## src/rtl/k2_program_loader.sv

```systemverilog
// rtl/k2_program_loader.sv - loadable K2 instruction store with processor reset sequencing
module k2_program_loader #(
    parameter int ADDR_W         = 4,
    parameter int INST_W         = 8,
    parameter int RELEASE_CYCLES = 2
) (
    input  logic                clk,
    input  logic                rst_n,
    input  logic                load_start,
    input  logic                in_valid,
    input  logic [INST_W-1:0]   in_data,
    input  logic                in_last,
    output logic                in_ready,
    input  logic [ADDR_W-1:0]   ProgramAddress,
    output logic [INST_W-1:0]   instruction_data,
    output logic                cpu_rst_n,
    output logic                busy,
    output logic                load_done,
    output logic [ADDR_W:0]     word_count
);
    localparam int DEPTH = 1 << ADDR_W;
    localparam int RC_W  = (RELEASE_CYCLES > 1) ? $clog2(RELEASE_CYCLES + 1) : 1;

    typedef enum logic [1:0] {S_IDLE, S_LOAD, S_RELEASE, S_RUN} state_t;

    state_t              state, state_nxt;
    logic [INST_W-1:0]   mem [DEPTH];
    logic [ADDR_W-1:0]   wptr;
    logic [RC_W-1:0]     rel_cnt;
    logic                xfer;
    logic                last_word;

    assign xfer      = in_valid && (state == S_LOAD);
    // wptr is cleared on entry to LOAD, so wptr == DEPTH-1 marks the final-depth transfer
    assign last_word = in_last || (wptr == ADDR_W'(DEPTH - 1));

    always_comb begin
        state_nxt = state;
        case (state)
            S_IDLE:    if (load_start) state_nxt = S_LOAD;
            S_LOAD:    if (xfer && last_word) state_nxt = S_RELEASE;
            S_RELEASE: if (rel_cnt == RC_W'(RELEASE_CYCLES - 1)) state_nxt = S_RUN;
            S_RUN:     if (load_start) state_nxt = S_LOAD;
            default:   state_nxt = S_IDLE;
        endcase
    end

    always_ff @(posedge clk or negedge rst_n) begin
        if (!rst_n) begin
            state      <= S_IDLE;
            wptr       <= '0;
            word_count <= '0;
            rel_cnt    <= '0;
            load_done  <= 1'b0;
            for (int i = 0; i < DEPTH; i++) mem[i] <= '0;
        end else begin
            state     <= state_nxt;
            load_done <= (state == S_RELEASE) && (state_nxt == S_RUN);
            rel_cnt   <= (state == S_RELEASE) ? rel_cnt + RC_W'(1) : '0;
            if ((state != S_LOAD) && (state_nxt == S_LOAD)) begin
                wptr       <= '0;
                word_count <= '0;
            end else if (xfer) begin
                mem[wptr] <= in_data;
                wptr      <= wptr + ADDR_W'(1);
                if (word_count != (ADDR_W + 1)'(DEPTH)) word_count <= word_count + (ADDR_W + 1)'(1);
            end
        end
    end

    // Combinational read matches the ROM it replaces; a same-cycle write is seen next cycle
    assign instruction_data = mem[ProgramAddress];
    assign in_ready         = (state == S_LOAD);
    assign busy             = (state == S_LOAD) || (state == S_RELEASE);
    assign cpu_rst_n        = (state == S_RUN);

endmodule

```

## config.mk

```make
export PLATFORM = asap7
export DESIGN_NAME = k2_program_loader
export DESIGN_NICKNAME = d
export VERILOG_FILES = /design/src/rtl/k2_program_loader.sv
export SDC_FILE = /design/constraint.sdc
export NUM_CORES = 1
export LEC_CHECK = 0
export ABC_AREA = 1
export BUFFER_PORTS_ARGS = -buffer_cell BUFx2_ASAP7_75t_R
export CORE_MARGIN = 1
export CORE_UTILIZATION = 60
export CORNER = WC
export CTS_CLUSTER_DIAMETER = 10
export DETAILED_ROUTE_END_ITERATION = 12
export PLACE_DENSITY = 0.86
export SYNTH_ARGS = -nofsm -noshare
export SYNTH_HDL_FRONTEND = slang
export SYNTH_SLANG_ARGS = --single-unit
```

## constraint.sdc

```tcl
# times in ps, capacitances in fF
create_clock -name clk -period 1160 [get_ports clk]
set_input_delay 232 -clock clk [delete_from_list [all_inputs] [get_ports clk]]
set_output_delay 232 -clock clk [all_outputs]
set_load 1 [all_outputs]
```

==> metrics, run 1 <==
Switching Share 40.21%; Core Region 214.2 um2; Hold Violations, Final 0; crit-path max cell delay 80 ps; outcome finished clean; DR WL M3 1.340 mm; Clock Sinks 142; global route overflow 0; Synth Instances 936; Post-CTS Hold Buffers 0; drt first-iter violations 156; Clk pin slew, worst setup/hold paths 24 ps; Final ANT Viol Nets 0; antenna diode count 0; Flop pwr share 38.3%; Slowest cell on crit path BUFx6f; Post-CTS Setup Bufs 0; post-CTS resize count 0; Async SR Flop Fraction 100.0%; critical path arrival 647 ps; Comb pwr share 35.3%; register area share after synthesis 41.40%; Syn Area/Cell 0.1389 um2; CTS Buffer Depth 2; Final nets 1090; Worst Path Max Fanout 33; M2 Wirelength 823 um; DIE HEIGHT 16.72 um; vias in the first global route 7896; critical path cell sequence BUFx4 -> INVx3 -> BUFx6f -> AOI21x1 -> AOI21x1 -> OAI21x1 -> NAND2x1 -> NAND2x1 -> BUFx2; htree depth 4; VDD IR max 0.001408 V; WL final 2.530 mm; highest clock rate 1138 MHz; DR vias/cell 7.317; Max-Cap Viols 0; crit path buf inv count 4; M3 usage 23.87%; cell taking the most area after synthesis DFFASRHQNx1; DR vias 8736; Period minus WS final 879.0 ps; Die W 16.72 um; Layout Skew 8.475 ps; Core Util, Final 66.43%; main area contributors after synthesis DFFASRHQNx1, NAND2x1, AOI21x1; row cnt 54; Int Pwr 0.2415 mW; Most used DFF post-synth DFFASRHQNx1; WS Path Type in -> out; synthesized flop and latch total 142; Req. time, crit path 928 ps; CTS Buf Count 17; layer with the highest usage M2; CTS Root Cell BUFx4; WL/cell 2.119 um; Rel. slew slack 16.00%; Net Switching 0.1632 mW; CP top delay family buffers and inverters; worst-skew pair later-pin latency 125 ps; Tot GR Track Use 11.37%; Leak 1289 nW; Total Die Area 279.6 um2; Yosys Warn Count 1; Initial Util 60.71%; area grow syn2layout 9.420%; Power Density 2854 nW/um2; Final Max Slew Viols 0; Synth top area share 41.40%; I/O pin count 34; Setup TNS 0 ps; Critical Path Sink Type output port; Netlist cell types 25; startpoint types input pin; share of cells above drive strength 1 13.17%; # port buffers 33; CTS tree built; worst hold path class reg -> reg; grt M2 use 26.89%; Remaining DRCs 0; period utilization 75.78%; Clk pwr share 26.4%; GP Congestion 0.5675; setup violators final 0; grt M4 use 2.304%; WL M4 321 um; area of the mapped netlist 130.0 um2; worst-margin pin slew 268.8 ps; dpl hpwl 1.674 mm; first-pass GRT wire length 4.089 mm; pin count of the biggest net entering global routing 87; First-pass DRT Iterations 4; RSZ-0062 raised after global routing false
==> state kept, by name, indices dropped and copies added (netlist names) <==
signal and flops:
load_done 1, mem 128, rel_cnt 2, state 2, word_count 5, wptr 4
==> area by class of cell <==
| cell class | count | area, um2 |
|---|---|---|
| well taps | 108 | 3.149 |
| flip-flops and latches | 142 | 53.83 |
| inverters | 85 | 3.864 |
| fillers | 1106 | 71.89 |
| clock buffers | 21 | 3.995 |
| tie cells | 142 | 6.211 |
| repair buffers | 49 | 3.835 |
| clock inverters | 11 | 1.006 |
| multi-input cells | 636 | 66.37 |
==> power by group through the flow <==
| stage | clock network, mW | logic, mW | registers, mW |
|---|---|---|---|
| after floorplan | 0 | 0.127 | 0.154 |
| after global placement | 0 | 0.141 | 0.157 |
| after detailed placement | 0 | 0.143 | 0.158 |
| after CTS | 0.107 | 0.143 | 0.155 |
| after global routing | 0.111 | 0.151 | 0.157 |
| final | 0.107 | 0.143 | 0.155 |
==> cell usage after synthesis, types with 6 or more instances <==
cell type      n
NAND2x1      155
DFFASRHQNx1  142
AOI21x1      107
OAI21x1      103
NOR2x1        82
INVx1         80
BUFx2         46
AO21x1        41
AND3x1        39
NAND3x1       34
OA21x2        33
OR4x1         21
BUFx3         19
AND2x2         7
XOR2x2         6
==> final timing paths <==
check	from	to	slack, ps	cells past startpoint
worst max-delay path	ProgramAddress[0]	instruction_data[0]	281	9
worst min-delay path	mem[84]	mem[84]	82	1
worst max register to register	state[0]	mem[111]	364	8
worst min register to register	mem[84]	mem[84]	82	1
max in group asynchronous	rst_n	mem[73]	781	2
min in group asynchronous	rst_n	mem[117]	136	1
==> through the flow <==
stage / hold WS, ps / power [mW] / cells / setup WS [ps] / instance area [um2]
global placement: 82.42 / 0.2981 / 1162 / 287.4 / 137.3
CTS: 82.78 / 0.4058 / 1194 / 292.4 / 142.3
detailed placement: 82.92 / 0.3003 / 1162 / 282.3 / 137.3
global route: 85.74 / 0.4196 / 1194 / 271.0 / 142.3
floorplan: 79.22 / 0.2806 / 1077 / 442.1 / 136.2
finish: 82.29 / 0.4060 / 1194 / 281.0 / 142.3
==> kinds of logic after synthesis <==
family	after synthesis	synth area share [%]
buffers and inverters	157	7.514
other	1	0.03364
xor gates and xnor gates	6	0.7402
and+or+nand+nor	346	26.12
AOI/OAI and AO/OA	284	24.19
DFF	142	41.40
==> per-layer routing <==
layer / part of all wire (%) / vias up
M4: 13 / 44
M6: 0 / 0
M2: 33 / 4893
M1: - / 3192
M5: 1.8 / 0
M7: 0 / -
M3: 53 / 607
==> cells in the final DEF, fill, tap and decap left out, drive strengths merged, types with 33 or more instances in the layout <==
cell / synthesis / final
TIEHI: 1 / 142
OAI21: 103 / 103
NOR2: 83 / 83
DFFASRHQN: 142 / 142
AND3: 39 / 39
AO21: 41 / 41
AOI21: 107 / 107
NAND2: 155 / 155
INV: 85 / 96
BUF: 72 / 70
OA21: 33 / 33
NAND3: 36 / 36
No activity file was read; power rests on OpenSTA's default activity.
==> run 2: changes to the inputs <==
--- a/config.mk
+++ b/config.mk
@@ -5,14 +5,14 @@
 export SDC_FILE = /design/constraint.sdc
 export NUM_CORES = 1
 export LEC_CHECK = 0
-export ABC_AREA = 1
+export ABC_AREA = 0
 export BUFFER_PORTS_ARGS = -buffer_cell BUFx2_ASAP7_75t_R
 export CORE_MARGIN = 1
-export CORE_UTILIZATION = 60
+export CORE_UTILIZATION = 56
 export CORNER = WC
 export CTS_CLUSTER_DIAMETER = 10
 export DETAILED_ROUTE_END_ITERATION = 12
-export PLACE_DENSITY = 0.86
+export PLACE_DENSITY = 0.84
 export SYNTH_ARGS = -nofsm -noshare
 export SYNTH_HDL_FRONTEND = slang
 export SYNTH_SLANG_ARGS = --single-unit
==> constraint.sdc (replaced) <==
# times in ps, capacitances in fF
create_clock -name clk -period 740 [get_ports clk]
set_input_delay 148 -clock clk [delete_from_list [all_inputs] [get_ports clk]]
set_output_delay 148 -clock clk [all_outputs]
set_load 1 [all_outputs]
==> run 2 against run 1 <==
Against the previous run: via count is 9.0% lower; global-route usage down 0.56 points; combinational power rose by 40%; total power rose by 55%; clock power rose by 53%; sequential cell count stayed put; sequential power increased by 72%; design area shrank 13%; register-to-register slack lost 170 ps; largest cell class is now flip-flops and latches; largest power group unchanged.
==> metrics, run 2 <==
period utilization 88.21%; Initial Util 56.73% (was 60.71%); R2R setup slack 192 ps (was 364 ps); post-CTS resize count 0 (unchanged); pin count of the biggest net entering global routing 87 (unchanged); critical path cell sequence BUFx5 -> BUFx6f -> NAND2x1 -> OA211x2 -> OA33x2 -> AND2x2 -> BUFx2 (was BUFx4 -> INVx3 -> BUFx6f -> AOI21x1 -> AOI21x1 -> OAI21x1 -> NAND2x1 -> NAND2x1 -> BUFx2); Max-Cap Viols 0 (unchanged); Slowest cell on crit path BUFx6f (unchanged); critical path arrival 505 ps (was 647 ps); outcome finished clean (unchanged); placed cells 1020 (was 1162); synthesized flop and latch total 142 (unchanged); DR WL M3 1.178 mm (was 1.340 mm); Critical Path Sink Type output port (unchanged); most frequent cells in the layout DFFASRHQNx1, TIEHIx1, NAND2x1, INVx1, OA21x2 (was NAND2x1, DFFASRHQNx1, TIEHIx1, AOI21x1, OAI21x1); antenna diode count 0 (unchanged); WL M4 329 um (was 321 um); Synth Instances 796 (was 936); highest clock rate 1532 MHz; worst-margin pin slew 253.1 ps (was 268.8 ps); DIE HEIGHT 16.19 um (was 16.72 um); Setup TNS 0 ps (unchanged); Worst Path Max Fanout 43 (was 33); share of cells above drive strength 1 30.06% (was 13.17%); CTS Buf Count 17 (unchanged); cell taking the most area after synthesis DFFASRHQNx1 (unchanged); Remaining DRCs 0 (unchanged); Power Density 5067 nW/um2 (was 2854 nW/um2); Regs by FF count mem x128, word_count x5, wptr x4 (unchanged); DR vias 7946 (was 8736); Synth top area share 47.77% (was 41.40%); Final nets 952 (was 1090); Die W 16.19 um (was 16.72 um); drt first-iter violations 249 (was 156); dpl hpwl 1.538 mm (was 1.674 mm); DR vias/cell 7.553 (was 7.317); most frequent cells after synthesis DFFASRHQNx1, NAND2x1, INVx1 (was NAND2x1, DFFASRHQNx1, AOI21x1); WL final 2.285 mm (was 2.530 mm); Leak 1091 nW (was 1289 nW); Biggest register mem (unchanged); Netlist cell types 29 (was 25); M2 Wirelength 742 um (was 823 um); Post-CTS Hold Buffers 0 (unchanged); Final ANT Viol Nets 0 (unchanged); area grow syn2layout 10.35% (was 9.420%); xor/xnor share of the synthesized area 0.5693% (was 0.7402%); Req. time, crit path 592 ps (was 928 ps); Async SR Flop Fraction 100.0% (unchanged); Core Util, Final 62.60% (was 66.43%); fraction of the mapped netlist area in adder cells 0% (unchanged); largest family of logic cells by synthesized area compound AO/OA/AOI/OAI gates (was simple AND/OR/NAND/NOR gates); area of the mapped netlist 112.7 um2 (was 130.0 um2); Post-CTS Setup Bufs 0 (unchanged); WS Path Type in -> out (unchanged); WL/cell 2.172 um (was 2.119 um); Yosys Warn Count 1 (unchanged); Syn Area/Cell 0.1416 um2 (was 0.1389 um2); worst-skew pair later-pin latency 124 ps (was 125 ps); post-synthesis simple-gate area fraction 19.19% (was 26.12%); worst hold path class in -> async (was reg -> reg); startpoint types input pin (unchanged); max FFs per register 128 (unchanged); First-pass DRT Iterations 4 (unchanged); Core Region 198.6 um2 (was 214.2 um2); Most used DFF post-synth DFFASRHQNx1 (unchanged); row cnt 52 (was 54); htree depth 4 (unchanged); VDD IR max 0.001811 V (was 0.001408 V); vias in the first global route 6949 (was 7896); Compound-Gate Fraction of Synth Area 22.69% (was 24.19%); Hold Violations, Final 0 (unchanged); Hold WS 42.89 ps (was 82.29 ps); Clock Sinks 142 (unchanged); Layout Skew 7.564 ps (was 8.475 ps); crit-path max cell delay 71 ps (was 80 ps); CTS Root Cell BUFx4 (unchanged); Rel. slew slack 20.89% (was 16.00%); register area share after synthesis 47.77% (was 41.40%); Clk pin slew, worst setup/hold paths 26 ps (was 24 ps); Period minus WS final 652.7 ps; RSZ-0062 raised after global routing false (unchanged); cell with the most instances after synthesis DFFASRHQNx1 (was NAND2x1); # port buffers 33 (unchanged); main area contributors after synthesis DFFASRHQNx1, NAND2x1, OA21x2 (was DFFASRHQNx1, NAND2x1, AOI21x1); first-pass GRT wire length 3.635 mm (was 4.089 mm); Tot GR Track Use 10.81% (was 11.37%); I/O pin count 34 (unchanged); setup violators final 0 (unchanged); CTS tree built (unchanged); GP Congestion 0.5795 (was 0.5675); Non-Filler Instances 1052 (was 1194); Final Max Slew Viols 0 (unchanged); global route overflow 0 (unchanged); Total Die Area 262.0 um2 (was 279.6 um2); CTS Buffer Depth 2 (unchanged)
## run 2: routing by layer
metal	vias up	global-route usage, %	share of wire (%)
M3	704	22.48	52
M6	0	0	0
M1	2822	-	-
M5	0	2.032	1.5
M2	4380	25.84	32
M7	-	0	0
M4	40	2.510	14
## run 2: path summary, 6_finish.rpt
| check | from | to | cells after the start |
|---|---|---|---|
| max | ProgramAddress[1] | instruction_data[1] | 7 |
| min | rst_n | mem[34] | 1 |
| max reg2reg | state[1] | mem[10] | 5 |
| min reg2reg | rel_cnt[0] | rel_cnt[0] | 1 |
| max in group asynchronous | rst_n | word_count[4] | 2 |
| min in group clk | load_start | state[1] | 3 |
## run 2: final cells by class
| cell class | instances | area [um2] |
|---|---|---|
| sequential | 142 | 53.83 |
| timing repair buffer | 45 | 3.645 |
| clock inverter | 11 | 1.210 |
| fill | 972 | 74.29 |
| inverter | 107 | 4.695 |
| tie | 142 | 6.211 |
| clock buffer | 21 | 3.893 |
| tap | 104 | 3.033 |
| multi-input combinational | 480 | 47.84 |
## run 2: power breakdown
| part | total [mW] | internal (mW) | switching, mW |
|---|---|---|---|
| Combinational | 0.200 | 0.102 | 0.0971 |
| Clock | 0.164 | 0.0907 | 0.0736 |
| Sequential | 0.266 | 0.224 | 0.0414 |
## run 2: cells by family (layout without fill, tap and decap cells)
logic type / Yosys count / count (layout)
AOI/OAI and AO/OA: 237 / 237
DFF: 142 / 142
other: 1 / 142
buffers and inverters: 173 / 184
and+or+nand+nor: 239 / 239
xor gates and xnor gates: 4 / 4
## run 2: through the flow
stage / power (mW) / setup WS (ps) / area, um2
5_1_grt: 0.6494 / 83.98 / 124.4
3_3_place_gp: 0.4630 / 100.6 / 119.3
4_1_cts: 0.6288 / 97.09 / 124.4
2_1_floorplan: 0.4455 / 190.1 / 118.9
6_report: 0.6301 / 87.27 / 124.4
3_5_place_dp: 0.4663 / 96.82 / 119.3
## run 2: critical path: cells and delay by family
family | cells | cell delay (ps)
compound gates | 2 | 114
simple gates | 2 | 55
buf+inv | 3 | 168
==> run 3: changes to the inputs <==
--- a/config.mk
+++ b/config.mk
@@ -5,14 +5,14 @@
 export SDC_FILE = /design/constraint.sdc
 export NUM_CORES = 1
 export LEC_CHECK = 0
-export ABC_AREA = 0
-export BUFFER_PORTS_ARGS = -buffer_cell BUFx2_ASAP7_75t_R
+export BUFFER_PORTS_ARGS = -buffer_cell BUFx4_ASAP7_75t_R
 export CORE_MARGIN = 1
 export CORE_UTILIZATION = 56
 export CORNER = WC
 export CTS_CLUSTER_DIAMETER = 10
 export DETAILED_ROUTE_END_ITERATION = 12
 export PLACE_DENSITY = 0.84
+export SKIP_LAST_GASP = 1
 export SYNTH_ARGS = -nofsm -noshare
 export SYNTH_HDL_FRONTEND = slang
 export SYNTH_SLANG_ARGS = --single-unit
==> run 3 against run 2 <==
Against the previous run: cell count is 0.19% lower; sequential power about the same; wire length rose by 1.9%; die area did not move; critical path depth is the same; design area rose by 0.75%; sequential cell count unchanged; highest routed layer unchanged; clock skew increased by 0.80 ps.
==> metrics, run 3 (synthesized netlist as in run 2, its figures left out) <==
WS Path Type in -> out (unchanged); layer with the highest usage M2 (unchanged); Rel. slew slack 16.17% (was 20.89%); Layout Skew 8.363 ps (was 7.564 ps); worst reg2reg startpoint state[1] (unchanged); startpoint types input pin (unchanged); max FFs per register 128 (unchanged); Power Density 5139 nW/um2 (was 5067 nW/um2); WL final 2.328 mm (was 2.285 mm); CP Launch Point ProgramAddress[1] (unchanged); setup violators final 0 (unchanged); Max-Cap Viols 0 (unchanged); Hold Violations, Final 0 (unchanged); critical path arrival 510 ps (was 505 ps); Regs by FF count mem x128, word_count x5, wptr x4 (unchanged); DR vias 7932 (was 7946); pin count of the biggest net entering global routing 88 (was 87); first-pass GRT wire length 3.663 mm (was 3.635 mm); area of the multi-input gates 47.84 um2 (unchanged); outcome finished clean (unchanged); highest clock rate 1519 MHz (was 1532 MHz); grt M2 use 25.72% (was 25.84%); I/O pin count 34 (unchanged); drt first-iter violations 312 (was 249); Setup TNS 0 ps (unchanged); grt M4 use 2.495% (was 2.510%); dpl hpwl 1.543 mm (was 1.538 mm); Core Region 198.6 um2 (unchanged); Critical Path Sink Type output port (unchanged); htree depth 4 (unchanged); vias in the first global route 7040 (was 6949); crit-path max cell delay 72 ps (was 71 ps); post-CTS resize count 0 (unchanged); cells on worst reg2reg path 5 (unchanged); Period minus WS final 658.3 ps (was 652.7 ps); row cnt 52 (unchanged); CP top delay family buffers and inverters (unchanged); crit path buf inv count 3 (unchanged); worst hold path class in -> async (unchanged); CTS Root Cell BUFx4 (unchanged); worst-margin pin slew 268.3 ps (was 253.1 ps); CTS Buf Count 17 (unchanged); register area 53.83 um2 (unchanged); Final nets 950 (was 952); Worst Path Max Fanout 37 (was 43); DR WL M3 1.213 mm (was 1.178 mm); global route overflow 0 (unchanged); area grow syn2layout 11.18% (was 10.35%); Post-CTS Setup Bufs 0 (unchanged); Die W 16.19 um (unchanged); WL M4 272 um (was 329 um); Final Total Pwr 0.6438 mW (was 0.6301 mW); CTS tree built (unchanged); period utilization 88.96% (was 88.21%); filler cell count in the final layout 1041 (was 972); M3 usage 22.98% (was 22.48%); First-pass DRT Iterations 4 (unchanged); Remaining DRCs 0 (unchanged); Final ANT Viol Nets 0 (unchanged); critical path cell sequence BUFx5 -> BUFx6f -> NAND2x1 -> OA211x2 -> OA33x2 -> AND2x2 -> BUFx4 (was BUFx5 -> BUFx6f -> NAND2x1 -> OA211x2 -> OA33x2 -> AND2x2 -> BUFx2); Post-CTS Hold Buffers 0 (unchanged); DR vias/cell 7.554 (was 7.553); WL/cell 2.217 um (was 2.172 um); DIE HEIGHT 16.19 um (unchanged); Total Die Area 262.0 um2 (unchanged); Biggest register mem (unchanged); RSZ-0062 raised after global routing false (unchanged); CTS Buffer Depth 2 (unchanged); share of cells above drive strength 1 29.92% (was 30.06%); VDD IR max 0.002125 V (was 0.001811 V); GP Congestion 0.5861 (was 0.5795); Req. time, crit path 592 ps (about the same); worst-skew pair later-pin latency 125 ps (was 124 ps); # port buffers 33 (unchanged); antenna diode count 0 (unchanged); Tot GR Track Use 10.93% (was 10.81%); Clk pin slew, worst setup/hold paths 24 ps (was 26 ps); most frequent cells in the layout DFFASRHQNx1, TIEHIx1, NAND2x1, INVx1, OA21x2 (unchanged); Initial Util 56.73% (unchanged); Levels on crit path 7 (unchanged); Clock Sinks 142 (unchanged); M2 Wirelength 793 um (was 742 um); Leak 1126 nW (was 1091 nW); Slowest cell on crit path BUFx6f (unchanged); Final Max Slew Viols 0 (unchanged)
==> run 3: cell count changes in the layout (fill, tap and decap cells not counted), sizes merged <==
cell     before  now
CKINVDC       1    0
BUF          66   65
==> run 3: final cells by class <==
cell class                 instances  share of cell area, %
multi-input combinational        480                  38.18
inverter                         107                  3.747
timing repair buffer              43                  3.608
tie                              142                  4.958
tap                              104                  2.421
sequential                       142                  42.97
clock inverter                    10                 0.7448
clock buffer                      22                  3.375
==> run 3: report_power, final <==
group          internal [mW]  switching, mW
Combinational          0.107         0.0975
Clock                 0.0981         0.0746
Sequential             0.224         0.0416
==> run 3: worst register-to-register path, stage delays in order, from the launching register on <==
cell and delay, ps:
DFFASRHQNx1 148, INVx1 89, OR5x1 143, BUFx2 88, OR3x1 54, OA21x2 29
==> run 3: per-layer routing <==
layer,share of wire [%],up-vias
M7,0,-
M6,0,0
M5,2.0,0
M4,12,49
M3,52,668
M2,34,4397
M1,-,2818
==> run 3: final timing paths <==
| check | slack (ps) | to |
|---|---|---|
| max | 82 | instruction_data[7] |
| min reg2reg | 101 | rel_cnt[0] |
| max in group asynchronous | 512 | mem[126] |
| min | 37 | mem[50] |
| max reg2reg | 175 | mem[11] |
| min in group clk | 68 | state[1] |
==> run 3: stage by stage <==
stage	util, %	setup WS (ps)	std cells	cell area, um2	hold WS [ps]
after CTS	63.07	91.30	1050	125.3	52.24
final	63.07	81.68	1050	125.3	37.28
after detailed placement	60.47	92.44	1018	120.1	100.1
after floorplan	-	190.1	937	118.9	95.84
after global routing	63.07	71.80	1050	125.3	41.66
after global placement	60.47	93.36	1018	120.1	100.6
